### config.mk
export PLATFORM = asap7
export DESIGN_NAME = sseg_multi_display_flat
export DESIGN_NICKNAME = d
export VERILOG_FILES = /design/src/rtl/sseg_pkg.sv /design/src/rtl/sseg_multi_display_if.sv /design/src/rtl/hex_to_sseg.sv /design/src/rtl/sseg_multi_display.sv /design/src/flat_wrapper.sv
export SDC_FILE = /design/constraint.sdc
export NUM_CORES = 1
export LEC_CHECK = 0
export ABC_CLOCK_PERIOD_IN_PS = 350
export BUFFER_PORTS_ARGS = -buffer_cell BUFx2_ASAP7_75t_R
export CAP_MARGIN = 5
export CORE_MARGIN = 0.75
export CORE_UTILIZATION = 58
export CORNER = BC
export CTS_CLUSTER_DIAMETER = 5
export DETAILED_ROUTE_END_ITERATION = 8
export PLACE_DENSITY_LB_ADDON = 0.08
export SLEW_MARGIN = 25
export SYNTH_ARGS = -nofsm -noshare
export SYNTH_HDL_FRONTEND = slang
export SYNTH_SLANG_ARGS = --single-unit
export TNS_END_PERCENT = 20
### constraint.sdc
# times in ps, capacitances in fF
create_clock -name clk -period 350 [get_ports clk]
set_input_delay 52.5 -clock clk [delete_from_list [all_inputs] [get_ports clk]]
set_output_delay 52.5 -clock clk [all_outputs]
set_load 2 [all_outputs]
### src/rtl/sseg_pkg.sv
// Seven-segment encoding constants shared by the display slice.
package sseg_pkg;

   localparam int unsigned SEG_W = 7;
   localparam int unsigned NIB_W = 4;

   typedef logic [NIB_W-1:0] nibble_t;
   typedef logic [SEG_W-1:0] seg_t;

   // Active-low gfedcba patterns indexed by hex value.
   localparam seg_t SEG_TABLE [16] = '{
      7'h40, 7'h79, 7'h24, 7'h30, 7'h19, 7'h12, 7'h02, 7'h78,
      7'h00, 7'h10, 7'h08, 7'h03, 7'h46, 7'h21, 7'h06, 7'h0E
   };

   localparam seg_t BLANK = 7'h7F;

endpackage

### src/rtl/sseg_multi_display_if.sv
// Bus bundle between the display block and its host.
interface sseg_multi_display_if #(
   parameter int unsigned DIGITS = 4
);
   logic                  sel;
   logic [4*DIGITS-1:0]   data_in;
   logic [4*DIGITS-1:0]   data_out;
   logic                  load;
   logic [DIGITS-1:0]     blink_en;
   logic                  blank;
   logic [7*DIGITS-1:0]   seg;
   logic                  ack;

   modport master (
      output sel, data_in, data_out, load, blink_en, blank,
      input  seg, ack
   );

   modport slave (
      input  sel, data_in, data_out, load, blink_en, blank,
      output seg, ack
   );
endinterface

### src/rtl/hex_to_sseg.sv
// Combinational hex nibble to active-low segment decoder.
module hex_to_sseg
   import sseg_pkg::*;
(
   input  nibble_t nibble,
   output seg_t    seg_c
);

   // Table lookup of the segment pattern.
   always_comb begin
      seg_c = SEG_TABLE[nibble];
   end

endmodule

### src/rtl/sseg_multi_display.sv
// Multi-digit hex display: shadow capture, blink, leading-zero blanking.
module sseg_multi_display
   import sseg_pkg::*;
#(
   parameter int unsigned DIGITS      = 4,
   parameter int unsigned BLINK_DIV   = 25_000_000,
   parameter int unsigned LZ_SUPPRESS = 1
) (
   input  logic                 clk,
   input  logic                 rst,
   sseg_multi_display_if.slave  bus
);

   localparam int unsigned DATA_W = NIB_W * DIGITS;
   localparam int unsigned OUT_W  = SEG_W * DIGITS;
   localparam int unsigned CNT_W  = $clog2(BLINK_DIV);

   logic [DATA_W-1:0] shadow;
   logic [CNT_W-1:0]  cnt;
   logic              phase;
   logic [DIGITS-1:0] lz;
   logic              nz_above;
   seg_t              dec [DIGITS];
   logic [OUT_W-1:0]  seg_next;

   // Shadow register and capture acknowledge.
   always_ff @(posedge clk or posedge rst) begin
      if (rst) begin
         shadow <= '0;
         bus.ack <= 1'b0;
      end else begin
         bus.ack <= bus.load;
         if (bus.load) begin
            shadow <= bus.sel ? bus.data_out : bus.data_in;
         end
      end
   end

   // Free-running blink divider; phase flips on each wrap.
   always_ff @(posedge clk or posedge rst) begin
      if (rst) begin
         cnt   <= '0;
         phase <= 1'b0;
      end else if (cnt == CNT_W'(BLINK_DIV - 1)) begin
         cnt   <= '0;
         phase <= ~phase;
      end else begin
         cnt <= cnt + CNT_W'(1);
      end
   end

   // One decoder per digit.
   for (genvar g = 0; g < int'(DIGITS); g++) begin : g_dec
      hex_to_sseg u_dec (
         .nibble (shadow[NIB_W*g +: NIB_W]),
         .seg_c  (dec[g])
      );
   end

   // Leading-zero mask: digit i blanks if it and every digit above are zero; digit 0 never blanks.
   always_comb begin
      lz       = '0;
      nz_above = 1'b0;
      for (int i = int'(DIGITS) - 1; i > 0; i--) begin
         if (shadow[NIB_W*i +: NIB_W] != nibble_t'(0)) begin
            nz_above = 1'b1;
         end
         lz[i] = (LZ_SUPPRESS != 0) && !nz_above;
      end
   end

   // Per-digit priority: blank, blink-off, leading zero, decoded value.
   always_comb begin
      seg_next = '0;
      for (int i = 0; i < int'(DIGITS); i++) begin
         if (bus.blank) begin
            seg_next[SEG_W*i +: SEG_W] = BLANK;
         end else if (bus.blink_en[i] && phase) begin
            seg_next[SEG_W*i +: SEG_W] = BLANK;
         end else if (lz[i]) begin
            seg_next[SEG_W*i +: SEG_W] = BLANK;
         end else begin
            seg_next[SEG_W*i +: SEG_W] = dec[i];
         end
      end
   end

   // Registered segment outputs.
   always_ff @(posedge clk or posedge rst) begin
      if (rst) begin
         bus.seg <= {DIGITS{BLANK}};
      end else begin
         bus.seg <= seg_next;
      end
   end

endmodule

### src/flat_wrapper.sv
// flat-port wrapper written by rule: the top's interface ports become plain ports
module sseg_multi_display_flat import sseg_pkg::*;
#(
   parameter int unsigned DIGITS      = 4,
   parameter int unsigned BLINK_DIV   = 25_000_000,
   parameter int unsigned LZ_SUPPRESS = 1
)
  (clk, rst, bus_sel, bus_data_in, bus_data_out, bus_load, bus_blink_en, bus_blank, bus_seg, bus_ack);
  sseg_multi_display_if #(.DIGITS(DIGITS)) bus_i ();
  input  logic clk;
  input  logic rst;
  input wire logic [$bits(bus_i.sel)-1:0] bus_sel;
  input wire logic [$bits(bus_i.data_in)-1:0] bus_data_in;
  input wire logic [$bits(bus_i.data_out)-1:0] bus_data_out;
  input wire logic [$bits(bus_i.load)-1:0] bus_load;
  input wire logic [$bits(bus_i.blink_en)-1:0] bus_blink_en;
  input wire logic [$bits(bus_i.blank)-1:0] bus_blank;
  output wire logic [$bits(bus_i.seg)-1:0] bus_seg;
  output wire logic [$bits(bus_i.ack)-1:0] bus_ack;
  assign bus_i.sel = bus_sel;
  assign bus_i.data_in = bus_data_in;
  assign bus_i.data_out = bus_data_out;
  assign bus_i.load = bus_load;
  assign bus_i.blink_en = bus_blink_en;
  assign bus_i.blank = bus_blank;
  assign bus_seg = bus_i.seg;
  assign bus_ack = bus_i.ack;
  sseg_multi_display #(.DIGITS(DIGITS), .BLINK_DIV(BLINK_DIV), .LZ_SUPPRESS(LZ_SUPPRESS)) u_core (.clk(clk), .rst(rst), .bus(bus_i));
endmodule
### asap7_excerpts/config.mk
# Excerpt of asap7/config.mk
# A value set with ?= is a default, which the design's own settings replace.
export DONT_USE_CELLS          = *x1p*_ASAP7* *xp*_ASAP7*
export DONT_USE_CELLS          += SDF* ICG*
export IO_PLACER_H             ?= M4
export IO_PLACER_V             ?= M5
export MIN_ROUTING_LAYER       ?= M2
export MIN_CLK_ROUTING_LAYER   ?= M4
export MAX_ROUTING_LAYER       ?= M7
### asap7_excerpts/tech.lef
# Excerpt of asap7/lef/asap7_tech_1x_201209.lef
LAYER M2
  TYPE ROUTING ;
  DIRECTION HORIZONTAL ;
  WIDTH 0.018 ;
  PITCH 0.045 0.036 ;
END M2
LAYER M3
  TYPE ROUTING ;
  DIRECTION VERTICAL ;
  PITCH 0.036 ;
  WIDTH 0.018 ;
END M3
LAYER M4
  TYPE ROUTING ;
  DIRECTION HORIZONTAL ;
  PITCH 0.048 ;
  WIDTH 0.024 ;
END M4
LAYER M5
  TYPE ROUTING ;
  DIRECTION VERTICAL ;
  PITCH 0.048 ;
  WIDTH 0.024 ;
END M5
LAYER M6
  TYPE ROUTING ;
  DIRECTION HORIZONTAL ;
  PITCH 0.064 ;
  WIDTH 0.032 ;
END M6
LAYER M7
  TYPE ROUTING ;
  DIRECTION VERTICAL ;
  PITCH 0.064 ;
  WIDTH 0.032 ;
  TYPE ROUTING ;
  DIRECTION VERTICAL ;
END M7
# Excerpt of asap7/lef/asap7sc7p5t_28_R_1x_220121a.lef
SITE asap7sc7p5t
  CLASS CORE ;
  SIZE 0.054 BY 0.270 ;
END asap7sc7p5t
### asap7_excerpts/setRC.tcl
# Excerpt of asap7/setRC.tcl
# Resistance in kohm and capacitance in fF, per um of wire. Final timing uses extracted values instead.
set_layer_rc -layer M2 -resistance 4.62311E-02 -capacitance 1.84542E-01
set_layer_rc -layer M3 -resistance 3.63251E-02 -capacitance 1.53955E-01
set_layer_rc -layer M4 -resistance 2.03083E-02 -capacitance 1.89434E-01
set_layer_rc -layer M5 -resistance 1.93005E-02 -capacitance 1.71593E-01
set_layer_rc -layer M6 -resistance 1.18619E-02 -capacitance 1.76146E-01
set_layer_rc -layer M7 -resistance 1.25311E-02 -capacitance 1.47030E-01
set_wire_rc -signal -resistance 3.23151E-02 -capacitance 1.73323E-01
set_wire_rc -clock -resistance 5.13971E-02 -capacitance 1.44549E-01
### asap7_excerpts/cells.lib
/* Parts of the Liberty data used for synthesis and timing (excerpt, values as in the source). It
   holds, for a selection of cell families, the type with the most total area after synthesis (run
   1). Some cells of the worst setup path after layout (run 1) are included. Some of that path's
   arcs have their delay table, in full. All files have the units and conditions of the first.
   Everything else is left out. */
/* asap7/lib/NLDM/asap7sc7p5t_AO_RVT_FF_nldm_211120.lib.gz */
library (asap7sc7p5t_AO_RVT_FF_nldm_211120) {
  delay_model : table_lookup;
  capacitive_load_unit (1,ff);
  leakage_power_unit : "1pW";
  time_unit : "1ps";
  voltage_unit : "1V";
  nom_temperature : 0;
  nom_voltage : 0.77;
  operating_conditions (PVT_0P77V_0C) {
    process : 1;
    temperature : 0;
    voltage : 0.77;
  }
  cell (AO221x1_ASAP7_75t_R) {
    area : 0.1458;
    leakage_power () {
      value : 77.6341;
    }
    pin (Y) {
      direction : output;
      function : "(A1 * A2) + (B1 * B2) + (C)";
      max_capacitance : 46.08;
    }
    pin (A1) {
      direction : input;
      capacitance : 0.524398;
    }
    pin (A2) {
      direction : input;
      capacitance : 0.490212;
    }
    pin (B1) {
      direction : input;
      capacitance : 0.570435;
    }
    pin (B2) {
      direction : input;
      capacitance : 0.537586;
    }
    pin (C) {
      direction : input;
      capacitance : 0.534412;
    }
  }
}
/* asap7/lib/NLDM/asap7sc7p5t_INVBUF_RVT_FF_nldm_220122.lib.gz */
library (asap7sc7p5t_INVBUF_RVT_FF_nldm_211120) {
  cell (INVx1_ASAP7_75t_R) {
    area : 0.04374;
    leakage_power () {
      value : 32.6162;
    }
    pin (Y) {
      direction : output;
      function : "!A";
      max_capacitance : 46.08;
    }
    pin (A) {
      direction : input;
      capacitance : 0.683716;
    }
  }
}
/* asap7/lib/NLDM/asap7sc7p5t_OA_RVT_FF_nldm_211120.lib.gz */
library (asap7sc7p5t_OA_RVT_FF_nldm_211120) {
  cell (OA211x2_ASAP7_75t_R) {
    area : 0.11664;
    leakage_power () {
      value : 109.87;
    }
    pin (Y) {
      direction : output;
      function : "(A1 * B * C) + (A2 * B * C)";
      max_capacitance : 92.16;
    }
    pin (A1) {
      direction : input;
      capacitance : 0.541166;
    }
    pin (A2) {
      direction : input;
      capacitance : 0.570419;
    }
    pin (B) {
      direction : input;
      capacitance : 0.437017;
    }
    pin (C) {
      direction : input;
      capacitance : 0.447261;
    }
  }
}
/* asap7/lib/NLDM/asap7sc7p5t_SIMPLE_RVT_FF_nldm_211120.lib.gz */
library (asap7sc7p5t_SIMPLE_RVT_FF_nldm_250407) {
  lu_table_template (delay_template_7x7) {
    variable_1 : input_net_transition;
    variable_2 : total_output_net_capacitance;
  }
  cell (OR3x2_ASAP7_75t_R) {
    area : 0.10206;
    pin (Y) {
      direction : output;
      function : "(A) + (B) + (C)";
      max_capacitance : 92.16;
      timing () {
        related_pin : "C";
        timing_sense : positive_unate;
        timing_type : combinational;
        cell_fall (delay_template_7x7) {
          index_1 ("5, 10, 20, 40, 80, 160, 320");
          index_2 ("1.44, 2.88, 5.76, 11.52, 23.04, 46.08, 92.16");
          values ( \
            "24.4282, 27.352, 32.0677, 39.999, 54.1627, 81.231, 134.858", \
            "25.3237, 28.2422, 32.9567, 40.8896, 55.0685, 82.1443, 135.765", \
            "27.023, 29.9376, 34.6591, 42.5824, 56.7753, 83.8553, 137.487", \
            "29.9781, 32.9546, 37.7433, 45.7129, 59.8987, 86.976, 140.602", \
            "34.5943, 37.6557, 42.5685, 50.7063, 65.0995, 92.2696, 145.905", \
            "42.199, 45.4343, 50.6399, 58.895, 73.4605, 100.756, 154.493", \
            "55.0278, 58.5305, 64.044, 72.8799, 87.8003, 115.302, 169.005" \
          );
        }
      }
    }
    pin (A) {
      direction : input;
      capacitance : 0.654571;
    }
    pin (B) {
      direction : input;
      capacitance : 0.613134;
    }
    pin (C) {
      direction : input;
      capacitance : 0.643408;
    }
  }
}
/* asap7/lib/NLDM/asap7sc7p5t_SEQ_RVT_FF_nldm_220123.lib */
library (asap7sc7p5t_SEQ_RVT_FF_nldm_220123) {
  lu_table_template (delay_template_7x7) {
    variable_1 : input_net_transition;
    variable_2 : total_output_net_capacitance;
  }
  cell (DFFASRHQNx1_ASAP7_75t_R) {
    area : 0.37908;
    leakage_power () {
      value : 190.671;
    }
    pin (QN) {
      direction : output;
      function : "IQN";
      max_capacitance : 46.08;
      timing () {
        related_pin : "CLK";
        timing_sense : non_unate;
        timing_type : rising_edge;
        cell_fall (delay_template_7x7) {
          index_1 ("5, 10, 20, 40, 80, 160, 320");
          index_2 ("0.72, 1.44, 2.88, 5.76, 11.52, 23.04, 46.08");
          values ( \
            "36.5224, 40.4407, 46.7566, 56.3899, 71.9257, 99.6584, 153.253", \
            "38.0546, 41.9779, 48.2945, 57.9249, 73.4601, 101.169, 154.744", \
            "40.8568, 44.7739, 51.0991, 60.73, 76.2625, 103.966, 157.508", \
            "45.0069, 48.9207, 55.2367, 64.8754, 80.4174, 108.155, 161.747", \
            "50.5199, 54.4289, 60.7485, 70.3828, 85.9414, 113.695, 167.257", \
            "57.7569, 61.6462, 67.9493, 77.5765, 93.1119, 120.851, 174.49", \
            "66.8251, 70.6945, 76.9778, 86.5942, 102.135, 129.85, 183.41" \
          );
        }
      }
    }
    pin (CLK) {
      direction : input;
      capacitance : 0.503152;
    }
    pin (D) {
      direction : input;
      capacitance : 0.623429;
    }
    pin (RESETN) {
      direction : input;
      capacitance : 0.802909;
    }
    pin (SETN) {
      direction : input;
      capacitance : 1.16446;
    }
    ff (IQN,IQNN) {
      clear : "!SETN";
      clocked_on : "CLK";
      next_state : "!D";
      preset : "!RESETN";
    }
  }
}
# Word level (Yosys, flattened, before mapping)
# Memory sizes are Yosys's and may differ from the RTL's.
# Cells that the tools add are included.
# W data, S select, Z words.
# op_classes
bitwise_logic,5
eq_ne,1
reduce_logical,7
muxes,24
addsub,1
magnitude_cmp,4
# ops
cell,count
$mux W7,19
$add A25 B1 Y25 const B,1
$eq A25 B25 Y1 const B,1
$mux W25,1
$ge A5 B5 Y1 const B,4
$not A4 Y5,4
$mux W16,1
$reduce_bool A4 Y1,3
$logic_and A1 B1 Y1,4
$mux W1,3
$not A1 Y1,1
# totals
elab_cells,51
reg_bits,71
output_inout_bits,29
mem_count,4
inputBits,41
mem_bits_ro,448
# mem_list
name,depth,width,read_ports,rd_clocked_by_memory_dff,wr,line_no,text
(no name shown),16,7,1,0,0,hex_to_sseg.sv:11,seg_c = SEG_TABLE[nibble];
(no name shown),16,7,1,0,0,hex_to_sseg.sv:11,
(no name shown),16,7,1,0,0,hex_to_sseg.sv:11,
(no name shown),16,7,1,0,0,hex_to_sseg.sv:11,

# Logic depth before layout (Yosys ltp)
# Gate-level depths: netlist (run 1).
# depth
depth_word,7
mapped_depth,6

# Hierarchy
# From an unflattened synthesis (run 1), not the netlist that was laid out.
# unflattened
cells_unflattened,461
hier_area_um2,63.000
# by_module_without_submodules
module,seq_area_each_um2,cells_per_inst,n_inst,area_each_um2
sseg_multi_display,26.915,318,1,48.595
hex_to_sseg at u_core.g_dec[1].u_dec ...,0.000,37,3,3.747
hex_to_sseg at u_core.g_dec[0].u_dec,0.000,32,1,3.164

# Worst setup path before layout (run 1)
# OpenSTA, ideal clock, no wires.
# synth_timing
kind,register to register
start,reg u_core.cnt[0]
end,reg u_core.phase
required_ps,335.3
path_stages_with_launch,7
synth_period_minus_slack_ps,214.3
path_slack_ps,135.7
setup_time_ps,14.7
arrival_ps,199.6
n_path_buf,2
path_cell_list,DFFASRHQNx1 -> OR4x1 -> BUFx6f -> OR3x2 -> OR4x1 -> BUFx6f -> XNOR2x2
# synth_via
elab_chain_len,1
# synth_rtl
element,line_no,text
from (decl),sseg_multi_display.sv:19,logic [CNT_W-1:0] cnt;
from (signal assigned),sseg_multi_display.sv:48,cnt <= cnt + CNT_W'(1);
$eq A25 B25 Y1,sseg_multi_display.sv:44,end else if (cnt == CNT_W'(BLINK_DIV - 1)) begin
to (signal assigned),sseg_multi_display.sv:46,phase <= ~phase;
to (decl),sseg_multi_display.sv:20,logic phase;
# No other way between the ends.
# A chain may end at the register's enable or synchronous reset.

# Worst setup path after layout (run 1)
# layout_timing
start,reg u_core.cnt[0]
end,reg u_core.cnt[13]
# layout_via
elab_chain_len,2
# layout_rtl
element,line_no
$add A25 B1 Y25 or $eq A25 B25 Y1 (tied branches),"sseg_multi_display.sv:48, sseg_multi_display.sv:44"
$mux W25 (*),sseg_multi_display.sv:44
# Mark *: on every way between the ends. The rest lies on a longest branch, timed or not.

# The excerpt's cells in the synthesized netlist (run 1)
# synth_cell_usage
cell_type,count,area_um2
DFFASRHQNx1,71,26.915
INVx1,73,3.193
AO221x1,20,2.916
OA211x2,21,2.449
OR3x2,1,0.102
other types (24),226,22.570
all cells,412,58.145

# Cell delays on the worst setup path of the routed design (run 1)
# Loads are pin plus wire capacitance. Wire resistance can move a delay away from a plain table lookup.
# layout_launch
kind,register to register
launch_clock_arrival_ps,45.1
# layout_path_arcs
cell_type,pins,edge_in_out,wire_delay_in_ps,input_transition_ps,load_cap_fF,arc_delay_ps
DFFASRHQNx1,CLK->QN,rise->fall,0.0,24.5,4.61,57.6
OR4x1,A->Y,fall->fall,0.5,37.4,7.23,48.7
OR3x2,C->Y,fall->fall,0.7,43.8,5.95,38.2
OR4x1,A->Y,fall->fall,0.7,22.8,9.58,50.4
OA211x2,C->Y,fall->fall,0.5,56.4,0.81,42.7
# layout_path_end
arrival_ps,285.2
required_ps,392.1
path_slack_ps,106.9

==> results of run 1 <==
## cells by family after synthesis
logic type | count (synthesis) | synth area share, %
simple gates | 121 | 19.5
fa+ha+maj | 3 | 0.677
xor+xnor | 15 | 4.14
buf+inv | 99 | 9.00
other cells | 1 | 0.0752
flops | 71 | 46.3
compound gates | 102 | 20.3
## metrics by stage
step                      instances  total power [mW]  hold WS, ps
after floorplan                 482             0.416         40.4
after global placement          598             0.446         42.2
after detailed placement        598             0.449         43.2
after CTS                       614             0.624         15.6
after global routing            614             0.644         15.4
final                           614             0.621         16.3
## placed cells by master (no fill, tap or decap), drive strengths merged, types with 5 or more instances in the layout
cell / netlist / final
XOR2: 7 / 7
TIEHI: 1 / 71
AO21: 21 / 21
OAI21: 10 / 10
INV: 73 / 77
OR3: 16 / 16
NOR2: 17 / 17
OR4: 13 / 13
OR2: 8 / 8
AOI21: 16 / 16
OA211: 21 / 21
AO221: 20 / 20
XNOR2: 8 / 8
AND3: 18 / 18
BUF: 26 / 82
NAND2: 20 / 20
AND2: 18 / 18
DFFASRHQN: 71 / 71
NOR3: 5 / 5
OA21: 11 / 11
## per-layer routing
metal  global-route usage, %  up-vias
M1                         -     1567
M2                      20.8     2173
M3                      18.9      229
M4                      2.51       42
M5                      3.53        0
M6                         0        0
M7                         0        -
## cell type report
type | count | share of cell area [%]
sequential | 71 | 39.7
multi-input combinational | 241 | 38.3
timing repair buffer | 70 | 7.63
inverter | 73 | 4.73
tie | 71 | 4.58
tap | 72 | 3.09
clock buffer | 12 | 1.53
clock inverter | 4 | 0.516
## state kept, by name (all words and copies together) (netlist names)
| name | cells |
|---|---|
| u_core.phase | 1 |
| u_core.shadow | 16 |
| u_core.bus.seg | 28 |
| u_core.bus.ack | 1 |
| u_core.cnt | 25 |
## where the power goes
group	total (mW)	internal, mW	switching [mW]	leakage (nW)
clock	0.180	0.0684	0.112	0.968
combinational	0.154	0.0778	0.0762	22.1
sequential	0.287	0.258	0.0287	8.21
total	0.621	0.405	0.217	31.3
## synth_stat cells
library cell   n
OR3x1         15
AND4x1         3
AOI21x1       16
NOR2x1        17
MAJx2          3
BUFx2         24
OAI21x1       10
OR2x2          8
OR5x1          1
OA211x2       21
AND3x1        18
AO31x2         1
AO32x1         2
DFFASRHQNx1   71
NOR3x1         5
TIEHIx1        1
AND2x2        18
OR4x1         13
INVx1         73
AO21x1        21
AO221x1       20
BUFx6f         2
XOR2x2         7
NAND2x1       20
OA21x2        11
AND5x1         1
XNOR2x2        8
NAND3x1        1
OR3x2          1
## critical path, cell delays in order, from the launching register on
cell	delay, ps
DFFASRHQNx1	58
OR4x1	49
OR3x2	38
OR4x1	50
OA211x2	43
## path summary, 6_finish.rpt
check	startpoint	to	slack [ps]	depth (start not counted)
setup / recovery	u_core.cnt[0]	u_core.cnt[13]	107	4
hold / removal	bus_load	u_core.bus.ack	16	1
setup reg to reg	u_core.cnt[0]	u_core.cnt[13]	107	4
hold reg to reg	u_core.cnt[0]	u_core.cnt[0]	41	0
max in group asynchronous	rst	u_core.bus.seg[7]	222	3
min in group asynchronous	rst	u_core.cnt[19]	23	2
==> reports/metrics.csv, run 1 <==
metric;value;unit
outcome;finished, final reports clean;
TritonCTS clock tree;done;
clock-pin slew on the worst setup and hold paths;27;ps
largest net degree at the start of global routing;46;
pre-CTS setup slack;112;ps
Post-DP HPWL;728;um
#FFs+latches synth;71;
DR DRC count;0;
WL per Instance;1.57;um
Nets;578;
multi-input logic area;26.0;um2
postcts setup bufs;0;
Final WS setup;107;ps
Setup CP Type;flop to flop;
# Max-Cap Violations;0;
GRT Total Usage;9.31;%
I/O Buffers;69;
Synth area leader;DFFASRHQNx1;
fillers;508;
Synth area leaders;DFFASRHQNx1 (46%), INVx1 (5.5%), AO221x1 (5.0%);
Detailed Routing Iterations Pass 1;4;
vias per cell;6.53;
Worst EP arrival;285;ps
post-synth top area share;46.3;%
CTS buffer count;9;
Slew Limit Fails;0;
synth unique cells;29;
P per Cell Area;9160;mW/mm2
H-tree depth;3;
fin crit period;243;ps
Root Driver;BUFx2;
final wirelength;966;um
CTS Hold Bufs;0;
Initial Util;59.9;%
Syn Area/Cell;0.141;um2
final worst-path cycle share;69.5;%
DIE HEIGHT;11.5;um
vias in the first global route;3708;
post-CTS sizing;0;
Syn Std Cell Area;58.1;um2
WL M4;84;um
core box area;97.1;um2
I/O pins;70;
Die Width;11.5;um
RSZ-0062 raised after global routing;no;
Remaining Overflow, GRT;0;
Final GP Congestion;0.568;
Peak Freq;4110;MHz
relative slew slack;55.2;%
CP required;392;ps
Cells after Synth;412;
Seq/Total Area, Yosys;46.3;%
initial drt markers;145;
Bufs on Longest Clock Path;2;
Clock Sinks;71;
fin util;69.9;%
antenna fix cells;0;
area of the die;133;um2
top sig layer;M5;
Min-Delay Path Class;input pin to flop;
worst-margin pin slew;143;ps
final instance area;67.8;um2
Max rail drop VDD;3.70;mV
clk_skew;4.23;ps
total number of vias;4011;
CP Capture Type;flop;
share of layout cells above drive strength 1;30.4;%
Syn-to-layout area delta;16.7;%
Ys Warns;1;
WL M2;355;um
Placed Area;66.5;um2
Max FO, Critical Path;13;
row cnt;36;
LEAKAGE;31.3;nW
Final setup violation count;0;
final setup TNS;0;ps
Clock Latency Late Sink;47;ps
first-pass GRT wire length;1.66;mm
register area;26.9;um2
final hold viol count;0;
crit start category;flop;
routed wl M3;489;um
post-route ant nets;0;
Note: power is estimated with default switching activity, not from simulation.
==> inputs of run 2 (changes only) <==
--- a/config.mk
+++ b/config.mk
@@ -5,7 +5,7 @@
 export SDC_FILE = /design/constraint.sdc
 export NUM_CORES = 1
 export LEC_CHECK = 0
-export ABC_CLOCK_PERIOD_IN_PS = 350
+export ABC_CLOCK_PERIOD_IN_PS = 230
 export BUFFER_PORTS_ARGS = -buffer_cell BUFx2_ASAP7_75t_R
 export CAP_MARGIN = 5
 export CORE_MARGIN = 0.75
==> constraint.sdc (replaced) <==
# times in ps, capacitances in fF
create_clock -name clk -period 230 [get_ports clk]
set_input_delay 34.5 -clock clk [delete_from_list [all_inputs] [get_ports clk]]
set_output_delay 34.5 -clock clk [all_outputs]
set_load 2 [all_outputs]
==> reports/metrics.csv, run 2 (synthesized netlist as in run 1, its figures left out) <==
metric;value;unit
Final setup violation count;0;
final worst-path cycle share;96.2;%
Final GP Congestion;0.597;
Clock Sinks;71;
CP Buf/Inv Count;0;
Detailed Routing Iterations Pass 1;4;
worst-margin pin slew;98.0;ps
fin crit period;221;ps
Remaining Overflow, GRT;0;
total number of vias;4084;
relative slew slack;69.4;%
Post-DP HPWL;765;um
core box area;97.1;um2
Setup CP Type;flop to flop;
CTS buffer count;9;
Nets;600;
Max rail drop VDD;5.30;mV
vias in the first global route;3884;
CP peak stage delay;51;ps
Syn-to-layout area delta;19.9;%
max reg flops;28;
critical path's slowest cell;DFFASRHQNx1;
Slew Limit Fails;0;
routed wl M3;484;um
WL M2;333;um
outcome;finished, final reports clean;
WL M4;108;um
hold slack;10.9;ps
post-route ant nets;0;
crit start category;flop;
Die Width;11.5;um
Top Registers;u_core.bus.seg (28), u_core.cnt (25), u_core.shadow (16);
vias per cell;6.45;
clk_skew;4.41;ps
Total Power;961;uW
Bufs on Longest Clock Path;2;
H-tree depth;3;
final setup TNS;0;ps
CP dominant cell by count;OR4x1;
# Max-Cap Violations;0;
area of the die;133;um2
TritonCTS clock tree;done;
share of layout cells above drive strength 1;32.8;%
final hold viol count;0;
Clock Latency Late Sink;45;ps
WL per Instance;1.52;um
Peak Freq;4520;MHz
initial drt markers;170;
LEAKAGE;33.6;nW
DR DRC count;0;
CP Capture Type;flop;
Root Driver;BUFx2;
pre-CTS setup slack;14.2;ps
final wirelength;962;um
most frequent cells in the layout;BUFx2 (80), INVx1 (72), DFFASRHQNx1 (71), TIEHIx1 (71);
RSZ-0062 raised after global routing;no;
first-pass GRT wire length;1.66;mm
Min-Delay Path Class;input pin to flop;
fillers;544;
Initial Util;59.9;%
crit-path cells;OR4x1, OR3x2, OR4x1, OA211x2;
row cnt;36;
Top reg by flops;u_core.bus.seg;
GRT Total Usage;9.20;%
CP top delay family;simple AND/OR/NAND/NOR gates;
DIE HEIGHT;11.5;um
Final WS setup;8.79;ps
antenna fix cells;0;
I/O pins;70;
I/O Buffers;69;
largest net degree at the start of global routing;33;
CP required;270;ps
clock-pin slew on the worst setup and hold paths;24;ps
most common cell after layout, fill and taps aside;BUFx2;
Worst EP arrival;261;ps
P per Cell Area;13800;mW/mm2
Max FO, Critical Path;13;
postcts setup bufs;0;
-- run 2: changes by cell type in the layout (fill, tap and decap cells not counted), sizes merged --
cell	change
BUF	+23
INV	-4
-- run 2: area by class of cell --
type                    instances  area [um2]  share of cell area, %
flip-flops and latches         71        26.9                   38.6
multi-input cells             241        26.0                   37.2
repair buffers                 92        7.09                   10.2
inverters                      73        3.21                   4.60
tie cells                      71        3.11                   4.45
well taps                      72        2.10                   3.01
clock buffers                  13        1.37                   1.97
-- run 2: what timing repair did --
action / in CTS / in global routing
hold endpoints to repair: 1 / 0
hold buffers: 1 / 0
gates resized for setup: 0 / 0
-- run 2: path summary, 6_finish.rpt --
check                                endpoint  cells after the start        startpoint  slack, ps
setup / recovery               u_core.cnt[13]                      4     u_core.cnt[2]          9
hold / removal                 u_core.bus.ack                      2          bus_load         11
setup reg to reg               u_core.cnt[13]                      4     u_core.cnt[2]          9
hold reg to reg              u_core.shadow[5]                      1  u_core.shadow[5]         44
max in group asynchronous  u_core.bus.seg[22]                      3               rst        156
min in group asynchronous   u_core.bus.seg[5]                      2               rst         12
-- run 2: metrics by stage --
step / instances / area [um2] / utilization [%]
floorplan: 482 / 61.2 / -
global placement: 619 / 68.3 / 70.3
detailed placement: 619 / 68.3 / 70.3
CTS: 633 / 69.7 / 71.8
global route: 633 / 69.7 / 71.8
finish: 633 / 69.7 / 71.8
-- run 2: report_power, final --
group | switching [mW] | total (mW) | internal (mW)
clock network | 0.145 | 0.280 | 0.135
logic | 0.134 | 0.260 | 0.126
registers | 0.0276 | 0.421 | 0.393
-- run 2: routing by layer --
| layer | vias up | global-route usage [%] | share of wire, % |
|---|---|---|---|
| M7 | - | 0 | 0 |
| M6 | 0 | 0 | 0 |
| M5 | 0 | 3.41 | 3.7 |
| M4 | 41 | 2.75 | 11 |
| M3 | 259 | 19.0 | 50 |
| M2 | 2176 | 20.0 | 35 |
| M1 | 1608 | - | - |
==> inputs of run 3 (changes only) <==
--- a/config.mk
+++ b/config.mk
@@ -5,11 +5,12 @@
 export SDC_FILE = /design/constraint.sdc
 export NUM_CORES = 1
 export LEC_CHECK = 0
+export ABC_AREA = 1
 export ABC_CLOCK_PERIOD_IN_PS = 230
 export BUFFER_PORTS_ARGS = -buffer_cell BUFx2_ASAP7_75t_R
 export CAP_MARGIN = 5
 export CORE_MARGIN = 0.75
-export CORE_UTILIZATION = 58
+export CORE_UTILIZATION = 59
 export CORNER = BC
 export CTS_CLUSTER_DIAMETER = 5
 export DETAILED_ROUTE_END_ITERATION = 8
@@ -17,5 +18,7 @@
 export SLEW_MARGIN = 25
 export SYNTH_ARGS = -nofsm -noshare
 export SYNTH_HDL_FRONTEND = slang
+export SYNTH_HIERARCHICAL = 1
+export SYNTH_MINIMUM_KEEP_SIZE = 0
 export SYNTH_SLANG_ARGS = --single-unit
 export TNS_END_PERCENT = 20
==> reports/metrics.csv, run 3 <==
metric;value;unit
outcome;finished, final reports clean;
Die Width;12.7;um
post-route ant nets;0;
ys flop type;DFFASRHQNx1;
Synth area leaders;DFFASRHQNx1 (37%), NAND2x1 (8.5%), NOR2x1 (8.1%);
Synth top cells by count;INVx1 (82), NAND2x1 (72), DFFASRHQNx1 (71);
WL M4;67;um
post-CTS sizing;0;
core box area;123;um2
Total Power;1.07;mW
FF-to-FF End;u_core/cnt[13];
Initial Util;59.8;%
P per Cell Area;12800;mW/mm2
adder-cell share of the synthesized area;0;%
final hold viol count;0;
clock-pin slew on the worst setup and hold paths;16;ps
WL per Instance;1.51;um
TritonCTS clock tree;done;
CTS Hold Bufs;0;
# Max-Cap Violations;0;
hold slack;3.75;ps
LEAKAGE;40.6;nW
post-synthesis simple-gate area fraction;32.8;%
Ys Warns;37;
largest family of logic cells by synthesized area;simple AND/OR/NAND/NOR gates;
synth unique cells;33;
Syn Std Cell Area;73.7;um2
Compound-Gate Fraction of Synth Area;15.2;%
Nets;730;
Root Driver;BUFx4;
vias in the first global route;4603;
DR DRC count;0;
max reg flops;28;
CP required;265;ps
Post-DP HPWL;968;um
Final GP Congestion;0.589;
Remaining Overflow, GRT;0;
Max rail drop VDD;7.22;mV
H-tree depth;3;
sw frac;36.2;%
Placed Area;81.9;um2
internal power;682;uW
fillers;707;
worst-margin pin slew;95.1;ps
reg2reg start;u_core/cnt[0];
first-pass GRT wire length;2.00;mm
post-synth top area share;36.5;%
Worst EP arrival;220;ps
most frequent cell after synthesis;INVx1;
largest net degree at the start of global routing;28;
GRT Total Usage;9.45;%
vias per cell;5.89;
CTS buffer count;9;
P_sw;387;uW
Syn-to-layout area delta;13.0;%
antenna fix cells;0;
Peak Freq;5390;MHz
Min-Delay Path Class;input pin to async pin;
final setup TNS;0;ps
Clock Latency Late Sink;47;ps
Synth area leader;DFFASRHQNx1;
Slew Limit Fails;0;
most common cell after layout, fill and taps aside;INVx1;
Seq/Total Area, Yosys;36.5;%
WL M2;420;um
top sig layer;M5;
total number of vias;4562;
area of the die;161;um2
row cnt;41;
I/O Buffers;69;
most frequent cells in the layout;INVx1 (81), BUFx2 (72), NAND2x1 (72);
post-synthesis xor/xnor area fraction;4.89;%
sequential group share of total power;38.2;%
Setup CP Type;flop to flop;
Clock Sinks;71;
Syn Area/Cell;0.133;um2
Detailed Routing Iterations Pass 1;3;
R2R cell count;7;
crit start category;flop;
share of layout cells above drive strength 1;28.5;%
Top Registers;u_core/bus.seg (28), u_core/cnt (25), u_core/shadow (16);
routed wl M3;642;um
combinational fraction of design power;35.3;%
relative slew slack;70.3;%
initial drt markers;55;
final instance area;83.3;um2
Max FO, Critical Path;7;
Clk pwr share;26.5;%
final worst-path cycle share;80.6;%
Bufs on Longest Clock Path;2;
postcts setup bufs;0;
Top reg by flops;u_core/bus.seg;
Final setup violation count;0;
#FFs+latches synth;71;
Async SR Flop Fraction;100;%
fin crit period;185;ps
DIE HEIGHT;12.7;um
clk_skew;3.21;ps
I/O pins;70;
Cells after Synth;556;
RSZ-0062 raised after global routing;no;
final wirelength;1.17;mm
CP Capture Type;flop;
R2R setup slack;45;ps
==> run 3: cell types whose count changed in the layout (fill, tap and decap cells not counted), moves of 12 or more <==
cell,previous run,this run
NAND2x2,0,14
NOR2x1,17,68
OAI21x1,10,25
OA211x2,21,0
NAND3x1,1,15
BUFx3,21,3
OR3x1,15,2
AND3x1,18,5
AO221x1,20,0
OR4x1,13,1
NOR2x2,0,12
AO21x1,21,55
NAND2x1,20,72
==> run 3: layer usage <==
metal  track usage, %  up-vias
M7                  0        -
M6                  0        0
M5               3.17        0
M4               2.94       50
M3               21.0      172
M2               18.9     2452
M1                  -     1888
==> run 3: final cells by class <==
cell class | count | area (um2) | share of cell area, %
inverter | 99 | 5.02 | 6.02
clock inverter | 1 | 0.0729 | 0.0875
tie | 71 | 3.11 | 3.73
timing repair buffer | 73 | 5.44 | 6.53
multi-input combinational | 364 | 39.0 | 46.9
clock buffer | 13 | 1.31 | 1.58
tap | 82 | 2.39 | 2.87
sequential | 71 | 26.9 | 32.3
==> run 3: worst max path at each step <==
stage / from / to / slack [ps] / cells after the start
final: u_core/cnt[0] / u_core/cnt[13] / 45 / 7
after global routing: u_core/cnt[0] / u_core/cnt[16] / 38 / 7
after CTS: u_core/cnt[0] / u_core/cnt[17] / 45 / 6
after detailed placement: u_core/cnt[0] / u_core/cnt[13] / 47 / 7
after global placement: u_core/cnt[11] / u_core/cnt[18] / 53 / 7
after floorplan: u_core/cnt[0] / u_core/cnt[13] / 59 / 7
==> run 3: critical path, cell delays in order (launching register included) <==
cell	delay [ps]
DFFASRHQNx1	55
NOR2x2	17
NAND2x2	27
NOR2x2	18
NAND2x1	15
INVx1	13
NOR2x1	9
OA21x2	16
==> run 3: logic make-up after synthesis <==
group | after synthesis
other | 1
and+or+nand+nor | 230
AOI/OAI and AO/OA | 112
DFF | 71
buffers and inverters | 120
xor gates and xnor gates | 22
==> run 3: power by group through the flow <==
stage | clock (mW) | sequential (mW) | combinational (mW)
6_report | 0.284 | 0.409 | 0.377
3_3_place_gp | 0 | 0.418 | 0.376
4_1_cts | 0.287 | 0.409 | 0.380
5_1_grt | 0.301 | 0.410 | 0.398
3_5_place_dp | 0 | 0.418 | 0.379
2_1_floorplan | 0 | 0.417 | 0.335
==> run 3: metrics by stage <==
stage	instances	util (%)	setup slack (ps)
floorplan	626	-	58.8
global route	774	67.6	37.9
global placement	760	66.5	53.0
detailed placement	760	66.5	47.0
CTS	774	67.6	45.5
finish	774	67.6	44.6
